## config.mk

```make
export PLATFORM = ihp-sg13g2
export DESIGN_NAME = periph_uart_tx
export DESIGN_NICKNAME = d
export VERILOG_FILES = /design/src/rtl/periph_uart_tx.sv
export SDC_FILE = /design/constraint.sdc
export NUM_CORES = 1
export LEC_CHECK = 0
export BUFFER_PORTS_ARGS = -buffer_cell sg13g2_buf_2
export CORE_MARGIN = 20
export CORE_UTILIZATION = 41
export DETAILED_ROUTE_END_ITERATION = 10
export GPL_TIMING_DRIVEN = 0
export PLACE_DENSITY_LB_ADDON = 0.08
export SLEW_MARGIN = 20
export SYNTH_ARGS = -nofsm -noshare
export SYNTH_HDL_FRONTEND = slang
export SYNTH_SLANG_ARGS = --single-unit
export TNS_END_PERCENT = 1
```

## constraint.sdc

```tcl
create_clock -name clk -period 1.5 [get_ports clk]
set_clock_uncertainty 0.1 [all_clocks]
set_input_delay 0.075 -clock clk [delete_from_list [all_inputs] [get_ports clk]]
set_output_delay 0.075 -clock clk [all_outputs]
set_load 0.02 [all_outputs]
```

## src/rtl/periph_uart_tx.sv

```systemverilog
// periph_uart_tx: buffers 16-bit peripheral writes in a FIFO and sends each word as two UART bytes, high byte first.
// Build option PERIPH_TX_PARITY_EN: adds an even-parity bit to every byte (8E1 instead of 8N1).
module periph_uart_tx #(
  parameter int unsigned DEPTH        = 8,
  parameter int unsigned CLKS_PER_BIT = 16
) (
  input  logic                   clk,
  input  logic                   rst,
  input  logic                   periph_we,
  input  logic [15:0]            periph_data,
  input  logic                   ovf_clr,
  output logic                   tx,
  output logic                   busy,
  output logic                   fifo_full,
  output logic                   overflow,
  output logic [$clog2(DEPTH):0] level
);

  localparam int unsigned AW    = $clog2(DEPTH);
  localparam int unsigned LVL_W = AW + 1;
  localparam int unsigned CNT_W = $clog2(CLKS_PER_BIT);

  localparam logic [2:0] S_IDLE   = 3'd0;
  localparam logic [2:0] S_START  = 3'd1;
  localparam logic [2:0] S_DATA   = 3'd2;
  localparam logic [2:0] S_STOP   = 3'd3;
`ifdef PERIPH_TX_PARITY_EN
  localparam logic [2:0] S_PARITY = 3'd4;
`endif

  logic [15:0]      mem_q [DEPTH];
  logic [AW-1:0]    wr_ptr_q, wr_ptr_d, rd_ptr_q, rd_ptr_d;
  logic [LVL_W-1:0] level_q, level_d;
  logic [2:0]       state_q, state_d;
  logic [CNT_W-1:0] cnt_q, cnt_d;
  logic [2:0]       bit_q, bit_d;
  logic [15:0]      shreg_q, shreg_d;
  logic             hi_sel_q, hi_sel_d;
  logic             tx_q, tx_d;
  logic             busy_q, busy_d;
  logic             fifo_full_q, fifo_full_d;
  logic             overflow_q, overflow_d;

  logic             full, push, pop, drop, baud_done;
  logic [15:0]      rd_data;
  logic [7:0]       cur_byte;

  assign rd_data   = mem_q[rd_ptr_q];
  assign cur_byte  = hi_sel_q ? shreg_q[15:8] : shreg_q[7:0];
  assign baud_done = (cnt_q == CNT_W'(CLKS_PER_BIT - 1));

  // Frame sequencer: pops a word, then START/DATA/(PARITY)/STOP for the high and low byte.
  always_comb begin
    state_d  = state_q;
    cnt_d    = cnt_q + CNT_W'(1);
    bit_d    = bit_q;
    shreg_d  = shreg_q;
    hi_sel_d = hi_sel_q;
    pop      = 1'b0;
    case (state_q)
      S_IDLE: begin
        cnt_d = '0;
        if (level_q != '0) begin
          pop      = 1'b1;
          shreg_d  = rd_data;
          hi_sel_d = 1'b1;
          state_d  = S_START;
        end
      end
      S_START: begin
        if (baud_done) begin
          cnt_d   = '0;
          bit_d   = '0;
          state_d = S_DATA;
        end
      end
      S_DATA: begin
        if (baud_done) begin
          cnt_d = '0;
          if (bit_q == 3'd7) begin
`ifdef PERIPH_TX_PARITY_EN
            state_d = S_PARITY;
`else
            state_d = S_STOP;
`endif
          end else begin
            bit_d = bit_q + 3'd1;
          end
        end
      end
`ifdef PERIPH_TX_PARITY_EN
      S_PARITY: begin
        if (baud_done) begin
          cnt_d   = '0;
          state_d = S_STOP;
        end
      end
`endif
      S_STOP: begin
        if (baud_done) begin
          cnt_d = '0;
          if (hi_sel_q) begin
            hi_sel_d = 1'b0;
            state_d  = S_START;
          end else if (level_q != '0) begin
            // Back-to-back words: chain straight into the next start bit.
            pop      = 1'b1;
            shreg_d  = rd_data;
            hi_sel_d = 1'b1;
            state_d  = S_START;
          end else begin
            state_d = S_IDLE;
          end
        end
      end
      default: begin
        state_d = S_IDLE;
        cnt_d   = '0;
      end
    endcase
  end

  // FIFO bookkeeping; a pop in the same cycle frees the slot for a write into a full FIFO.
  always_comb begin
    full     = (level_q == LVL_W'(DEPTH));
    push     = periph_we && (!full || pop);
    drop     = periph_we && !push;
    wr_ptr_d = push ? wr_ptr_q + AW'(1) : wr_ptr_q;
    rd_ptr_d = pop  ? rd_ptr_q + AW'(1) : rd_ptr_q;
    level_d  = level_q;
    case ({push, pop})
      2'b10:   level_d = level_q + LVL_W'(1);
      2'b01:   level_d = level_q - LVL_W'(1);
      default: level_d = level_q;
    endcase
    fifo_full_d = (level_d == LVL_W'(DEPTH));
    overflow_d  = drop ? 1'b1 : (ovf_clr ? 1'b0 : overflow_q);
  end

  // Line and busy are a registered view of the current state, so both lag it by one cycle.
  always_comb begin
    busy_d = (level_q != '0) || (state_q != S_IDLE);
    case (state_q)
      S_START:  tx_d = 1'b0;
      S_DATA:   tx_d = cur_byte[bit_q];
`ifdef PERIPH_TX_PARITY_EN
      S_PARITY: tx_d = ^cur_byte;
`endif
      default:  tx_d = 1'b1;
    endcase
  end

  always_ff @(posedge clk) begin
    if (rst) begin
      state_q     <= S_IDLE;
      cnt_q       <= '0;
      bit_q       <= '0;
      shreg_q     <= '0;
      hi_sel_q    <= 1'b0;
      wr_ptr_q    <= '0;
      rd_ptr_q    <= '0;
      level_q     <= '0;
      tx_q        <= 1'b1;
      busy_q      <= 1'b0;
      fifo_full_q <= 1'b0;
      overflow_q  <= 1'b0;
    end else begin
      state_q     <= state_d;
      cnt_q       <= cnt_d;
      bit_q       <= bit_d;
      shreg_q     <= shreg_d;
      hi_sel_q    <= hi_sel_d;
      wr_ptr_q    <= wr_ptr_d;
      rd_ptr_q    <= rd_ptr_d;
      level_q     <= level_d;
      tx_q        <= tx_d;
      busy_q      <= busy_d;
      fifo_full_q <= fifo_full_d;
      overflow_q  <= overflow_d;
    end
  end

  // Storage needs no reset: the pointers define what is valid.
  always_ff @(posedge clk) begin
    if (push) mem_q[wr_ptr_q] <= periph_data;
  end

  assign tx        = tx_q;
  assign busy      = busy_q;
  assign fifo_full = fifo_full_q;
  assign overflow  = overflow_q;
  assign level     = level_q;

endmodule
```

Word level (Yosys, flattened, before mapping). Memory sizes are Yosys's and may differ from the RTL's. A register that Yosys moved wholly into a read port is not among the register bits. Cells that the tools add are included.

Add/sub/neg operators: 6. Magnitude comparators: 1. Equal/unequal tests: 16. Muxes and demuxes: 34. Bitwise operators: 1. Reduce and logical (&&, ||, !) cells: 18.

Operator list (number): $mux 16 (3); $pmux 16 s2 (1); $mux 3 (10); $ne 2x2->1 const B (7); $eq 4x4->1 const B (3); $mux 1 (12); $pmux 3 s4 (1); $add 3x1->3 const B (3); $add 4x1->4 const B (2); $mux 8 (1); $pmux 4 s2 (1); $eq 3x2->1 const B (2); $pmux 1 s2 (3); $pmux 3 s2 (1); $reduce_and 3->1 (2); $reduce_bool 2->1 (3); $reduce_or 3->1 (2); $reduce_and 5->1 (1); $lt 3x4->1 const B (1); $reduce_and 4->1 (1); $reduce_bool 4->1 (1); $sub 4x1->4 const B (1); $bmux 1 s3 (1); $eq 3x1->1 const B (1); 9 further kinds (12).

Flip-flop bits (word level): 41. Memory bits (writable): 128. Bits of input ports: 20. Output and inout bits: 8. Word-level logic and storage cells: 89. Memories kept: 1.

Memories: mem_q (words 8, width 16, read ports 1, clocked after Yosys merged registers in 1, write ports 1, line 31) `logic [15:0] mem_q [DEPTH];`.

Depth between registers and ports, before layout. Gate-level depths: netlist of run 1.

Depth after elaboration: 10. Gate-level depth with buffers: 9. Gate-level depth less buffers: 5.

Least setup slack after synthesis of run 1. Ideal clock, no wire load.

Path kind: reg2reg. Start point: reg cnt_q[0]. End point: mem mem_q[0][10]. Setup time: 0.122 ns. Data arrival time: 1.169 ns. Required time: 1.278 ns. Setup slack: 0.109 ns. Stages on the path, launching flop included: 10. Path buffers: 4. Clock period less this slack: 1.391 ns. Cells stage by stage: dfrbpq_1 -> buf_8 -> nand4_1 -> o21ai_1 -> buf_4 -> nor2_2 -> nor4_1 -> buf_4 -> buf_8 -> mux2_1.

Longest elaborated chain between the ends: 7.

Ends and longest elaborated chain: start, declared (line 35) `logic [CNT_W-1:0] cnt_q, cnt_d;`; start signal, assigned (line 169) `cnt_q <= cnt_d;`; $eq 4x4->1 (line 50) `assign baud_done = (cnt_q == CNT_W'(CLKS_PER_BIT - 1));`; $mux 1 (line 100) `if (baud_done) begin`; $pmux 1 s2 (line 60) `case (state_q)`; $logic_or 1x1->1 (line 126) `push = periph_we && (!full || pop);`; $logic_and 1x1->1 (line 126); $mux 1 (line 185) `if (push) mem_q[wr_ptr_q] <= periph_data;`; $mux 1 (implied by the code) (line 185); end, declared (line 31).

No other way between the ends.

Final worst setup path of run 1.
Start point: reg cnt_q[3]. End point: mem mem_q[1][12].

The elaborated chain is that of the path after synthesis.

==> results of run 1 <==
## metrics by stage
| step | TNS [ns] | util [%] |
|---|---|---|
| after floorplan | 0 | - |
| after detailed placement | -59.25 | 46.54 |
| after global routing | -15.83 | 54.62 |
| final | -1.791 | 54.62 |
| after CTS | -7.832 | 54.32 |
| after global placement | -15.13 | 45.90 |
## sequential cells by signal (all words and copies together), names as in the netlist, named ones only
register and count:
bit_q 3, busy 1, cnt_q 4, fifo_full 1, hi_sel_q 1, level 4
mem_q 128, overflow 1, rd_ptr_q 3, shreg_q 16, state_q 2, tx 1
wr_ptr_q 3
## cell families (layout without fill, tap and decap cells)
group | Yosys count | count (layout) | share of synthesized area [%]
xor gates and xnor gates | 13 | 13 | 1.275
DFF | 171 | 171 | 56.59
and+or+nand+nor | 99 | 99 | 6.459
other | 1 | 171 | 0.04903
AOI/OAI and AO/OA | 80 | 80 | 5.025
buffers and inverters | 76 | 210 | 5.552
muxes | 167 | 167 | 25.05
## metal layers
| layer | track usage (%) | share of wire (%) | vias up |
|---|---|---|---|
| Metal1 | - | - | 2781 |
| Metal2 | 17.45 | 53 | 2428 |
| Metal3 | 12.04 | 46 | 48 |
| Metal4 | 0 | 0.94 | 2 |
| Metal5 | 0 | 0.022 | - |
## cell type report
cell class | instances | area [sq um]
buffer | 67 | 994.3
clock buffer | 49 | 1504
clock inverter | 11 | 59.88
fill | 1827 | 15940
inverter | 6 | 32.66
multi-input combinational | 359 | 5639
sequential | 171 | 8386
tie | 171 | 1241
timing repair buffer | 77 | 1325
## cell usage in the layout, fill, tap and decap left out, types with 3 or more instances in the layout
master and count:
a21o_1 3, a21oi_1 48, buf_1 55, buf_16 33
buf_2 19, buf_4 15, buf_8 52, dfrbpq_1 166
dfrbpq_2 5, dlygate4sd3_1 19, inv_1 17, mux2_1 133
mux4_1 34, nand2_1 10, nand2b_1 5, nand3_1 4
nand4_1 7, nor2_1 13, nor2_2 4, nor2b_1 19
nor3_1 10, nor3_2 4, nor4_1 3, nor4_2 3
o21ai_1 27, or3_1 4, tiehi 171, xnor2_1 8
xor2_1 5
## Yosys cell counts
cell        n  area, sq um
nand3_1     4        36.29
a22oi_1     1        10.85
nor2_1     16        116.1
dfrbpq_1  171         8377
inv_1       6        32.66
nor3_2      3        48.99
a21o_1      3        38.10
a221oi_1    1        14.52
nor3_1     11        99.79
mux4_1     34         1295
buf_16      1        45.36
and2_1      3        27.22
mux2_1    133         2413
nand2_1    10        72.58
or2_1       2        18.14
nor4_1      5        54.43
and4_1      2        29.03
or3_1       4        50.80
nor2b_1    19        172.4
buf_8      10        235.9
and3_1      2        25.40
o21ai_1    27        244.9
tiehi       1        7.258
buf_2       8        72.58
buf_1      42        304.8
nand3b_1    2        25.40
nand2b_1    5        45.36
or4_1       1        14.52
a21oi_1    48        435.5
nand4_1     7        76.20
buf_4       9        130.6
xor2_1      5        72.58
nor2_2      1        10.89
xnor2_1     8        116.1
nor4_2      1        21.77
nand2_2     1        10.89
## what timing repair did
action | 4_1_cts | 5_1_grt
setup endpoints to repair | 149 | 142
endpoints found under the hold margin | 137 | 8
resized for setup | 93 | 12
hold buffers | 18 | 1
pin swaps | 6 | 6
setup buffers | 12 | 6
## report_power, final
part           switching, mW  internal [mW]  total (mW)
Combinational           1.14           1.36        2.50
Clock                   1.48           3.19        4.67
Sequential             0.319           7.43        7.74
Total                   2.95           12.0        14.9
## final timing paths
kind,cells after the start,start,endpoint,slack (ns)
max,10,cnt_q[3],mem_q[1][12],-0.06
max reg2reg,10,cnt_q[3],mem_q[1][12],-0.06
min reg2reg,2,overflow,overflow,0.21
min,4,periph_we,wr_ptr_q[2],0.06
## worst reg2reg max path, delay by kind of cell (launching register included)
family	cells	stage delay (ns)
and+or+nand+nor	3	0.31
muxes	1	0.16
DFF	1	0.19
AOI/OAI and AO/OA	1	0.14
buffers and inverters	5	0.55
==> impl_metrics.ini, run 1 <==
[grt]
grtUsageTotal_pct = 7.235
antenna_found_initial = 0
first_global_vias = 5780
grt_remaining_overflow = 0
grt_pass1_wl_um = 42420
grt_start_max_net_pins = 17

[clock_tree]
insertion_delay_ns = 0.38
numCtsBuffers = 49
htree_levels = 5
cts_root_buf = buf_8
clkSinkCount = 171
cts_tree = done
ctsLongestPathBuffers = 3
clk_pin_slew_ns = 0.03

[timing]
hold_violations = 0
finalCritPeriodShare_pct = 104.3
fin_ws_ns = -0.06377
drv_slew = 0
final.min_clock_period_ns = 1.564
drv_fanout = 1
holdWs_ns = 0.06403
fmax_ghz = 0.6395
setup_violations = 62
relSlewSlack_pct = 84.40
tightest_slew_ns = 0.3911
rsz0062_at_grt = true

[placed_design]
place_hpwl_um = 19970
dpl_cell_area_sq_um = 16340
portBuffers = 9
placedCellCount = 817
gp_congestion = 0.4641
dp_slack_ns = -0.7641

[yosys]
synth_cell_type_count = 36
yosys_register_bits = 171
avgSynthCellArea_sq_um = 24.39
synth-seq-area-share_pct = 56.59
yosysWarnings = 1
synth_cells = 607
synth_area_sq_um = 14800

[routing]
post_drt_wl_per_cell_um = 30.56
routed-wl-metal4_um = 261
postRouteAntennaNets = 0
vias = 5259
drt_iter0_markers = 166
drt-total-wl_um = 27840
via_per_inst = 5.773
wl_metal3_um = 12710
wl_metal2_um = 14860
drt_pass1_iterations = 4
drcViolationCount = 0

[worst_setup_path]
cp_cell_sequence = nand4_1 -> o21ai_1 -> buf_4 -> nor2_2 -> buf_8 -> nor4_2 -> buf_4 -> buf_16 -> buf_16 -> mux2_1
worst_setup_path_end_kind = register
critical-path-max-stage-delay_ns = 0.19
cp_slowest_cell = dfrbpq_2
startpoint_type = register
worstSetupPathType = reg -> reg
arrival_ns = 1.72
worstPathRequired_ns = 1.65
path_buf_inv = 5
critPathTopFamily = buffers and inverters
cp_max_fo = 8

[final_layout]
fin_cells = 911
drive_gt1_share_pct = 15.04
area_growth_syn_to_layout_pct = 29.57
fin_area_sq_um = 19180
antenna_cells = 0
final_nets = 922

[die]
nWellTaps = 0
dieHeight_um = 230.0
initial_core_util_pct = 42.15
num_io_pins = 28
die_x_um = 230.0
fp.coreArea_sq_um = 35120
die-area_sq_um = 52910
rows = 49

[min_path]
min_path_type = in -> reg

[outcome]
violations = max-fanout violations, negative setup slack
status = complete, but fails checks

[job]
maxCapViolations = 0

[pwr]
ir_worst_vdd_uv = 7916
cellLeakagePower_nw = 1149
power.density_nw_per_um2 = 777.7
finalPower_mw = 14.92
Note: power is estimated with default switching activity, not from simulation.
==> inputs of run 2 (changes only) <==
--- a/config.mk
+++ b/config.mk
@@ -11,7 +11,7 @@
 export DETAILED_ROUTE_END_ITERATION = 10
 export GPL_TIMING_DRIVEN = 0
 export PLACE_DENSITY_LB_ADDON = 0.08
-export SLEW_MARGIN = 20
+export SKIP_CTS_REPAIR_TIMING = 1
 export SYNTH_ARGS = -nofsm -noshare
 export SYNTH_HDL_FRONTEND = slang
 export SYNTH_SLANG_ARGS = --single-unit
==> run 2 against run 1 <==
The run ends with negative hold slack, max-fanout violations, negative setup slack unresolved. Via count up 1.5%. Setup slack worse by 0.11 ns. Die area unchanged. Global-route usage down 0.22 points. First-iteration DRC count up 11%. Sequential power about the same. Sequential share of layout area down 0.53 points. Core utilization up 0.60 points. Hold slack worse by 0.15 ns.
==> impl_metrics.ini, run 2 (same netlist as run 1, synthesis figures left out) <==
[outcome]
status = complete, but fails checks
violations = negative hold slack, max-fanout violations, negative setup slack

[timing]
holdWs_ns = -0.08251
setup_violations = 124
drv_fanout = 1
rsz0062_at_grt = true
fmax_ghz = 0.5973
fin_ws_ns = -0.1741
relSlewSlack_pct = 84.21
finalCritPeriodShare_pct = 111.6
final.min_clock_period_ns = 1.674
tightest_slew_ns = 0.3958
drv_slew = 0
hold_violations = 8

[routing]
via_per_inst = 5.601
postRouteAntennaNets = 0
vias = 5338
drt-total-wl_um = 27780
drt_iter0_markers = 184
drt_pass1_iterations = 4
drcViolationCount = 0
post_drt_wl_per_cell_um = 29.15

[final_layout]
n_fill_cell = 1826
largest_reg_flops = 128
area_growth_syn_to_layout_pct = 31.01
antenna_cells = 0
final_cell_mix = dfrbpq_1, tiehi, mux2_1
fin_util_pct = 55.23
fin_cells = 953
multiInputGateArea_sq_um = 5637
final_nets = 964
drive_gt1_share_pct = 14.27
seqCellArea_sq_um = 8377
reg_top3 = mem_q x128, shreg_q x16
largest-register = mem_q

[clock_tree]
ctsLongestPathBuffers = 3
clkSinkCount = 171
insertion_delay_ns = 0.38
cts_root_buf = buf_8
htree_levels = 5
numCtsBuffers = 49
cts_tree = done
clk_pin_slew_ns = 0.03

[worst_setup_path]
startpoint_type = register
cp_max_fo = 8
worstPathRequired_ns = 1.65
worst_setup_path_end_kind = register
arrival_ns = 1.82
worstSetupPathType = reg -> reg
rr_worst_depth = 11

[die]
rows = 49
initial_core_util_pct = 42.15
nWellTaps = 0
num_io_pins = 28
fp.coreArea_sq_um = 35120
dieHeight_um = 230.0
die-area_sq_um = 52910
die_x_um = 230.0

[pwr]
power_switching_mw = 2.941
p_seq_share_pct = 51.7
clkPwrFrac_pct = 31.2
internal-power_mw = 12.02
cellLeakagePower_nw = 1135
power.density_nw_per_um2 = 771.5
swShare_pct = 19.66
p_comb_share_pct = 17.1
ir_worst_vdd_uv = 9806

[grt]
antenna_found_initial = 0
grtUsageTotal_pct = 7.016
grt_start_max_net_pins = 17
grt_remaining_overflow = 0
first_global_vias = 5650
grt_pass1_wl_um = 41230

[job]
maxCapViolations = 0

[min_path]
hold_depth = 2
min_path_type = in -> reg

[placed_design]
portBuffers = 9
dp_slack_ns = -0.7641
place_hpwl_um = 19970
placedCellCount = 817
gp_congestion = 0.4641
-- run 2: layout make-up --
cell class	count	area share (%)
clock inverter	11	0.3087
sequential	171	43.19
tie	171	6.399
timing repair buffer	117	7.784
buffer	69	5.323
inverter	6	0.1684
multi-input combinational	359	29.07
clock buffer	49	7.756
-- run 2: metal layers --
layer   wire length (um)  share of wire, %  GRT usage, %
Metal3             12420                45         11.79
Metal5                50              0.18             0
Metal2             14960                54         16.76
Metal4               346               1.2             0
-- run 2: path summary, 6_finish.rpt --
check                 start     endpoint  slack, ns
max                cnt_q[0]  mem_q[7][8]      -0.17
min          periph_data[5]  mem_q[3][5]      -0.08
max reg2reg        cnt_q[0]  mem_q[7][8]      -0.17
min reg2reg        overflow     overflow       0.21
-- run 2: stage by stage --
| stage | area, sq um | power (mW) | setup TNS [ns] | hold slack, ns |
|---|---|---|---|---|
| floorplan | 16040 | 9.403 | 0 | 0.1103 |
| global placement | 16120 | 9.961 | -15.13 | 0.1756 |
| detailed placement | 16340 | 10.09 | -59.25 | 0.1801 |
| CTS | 17910 | 14.79 | -61.77 | -0.2125 |
| global route | 19390 | 15.55 | -30.61 | -0.06535 |
| finish | 19390 | 14.96 | -11.89 | -0.08251 |
-- run 2: power groups by stage --
stage                     combinational (mW)  sequential, mW  clock [mW]
after floorplan                         1.71            7.69           0
after global placement                  2.21            7.75           0
after detailed placement                2.31            7.79           0
after CTS                               2.33            7.74        4.72
after global routing                    2.80            7.81        4.94
final                                   2.56            7.74        4.67
-- run 2: critical path, cell delays in order (launching register included) --
cell and delay [ns]:
dfrbpq_1 0.18, buf_8 0.07, nand4_1 0.13, o21ai_1 0.14, buf_4 0.14, o21ai_1 0.16, buf_1 0.13, nor2_2 0.08
buf_8 0.11, buf_16 0.07, buf_16 0.07, mux2_1 0.16
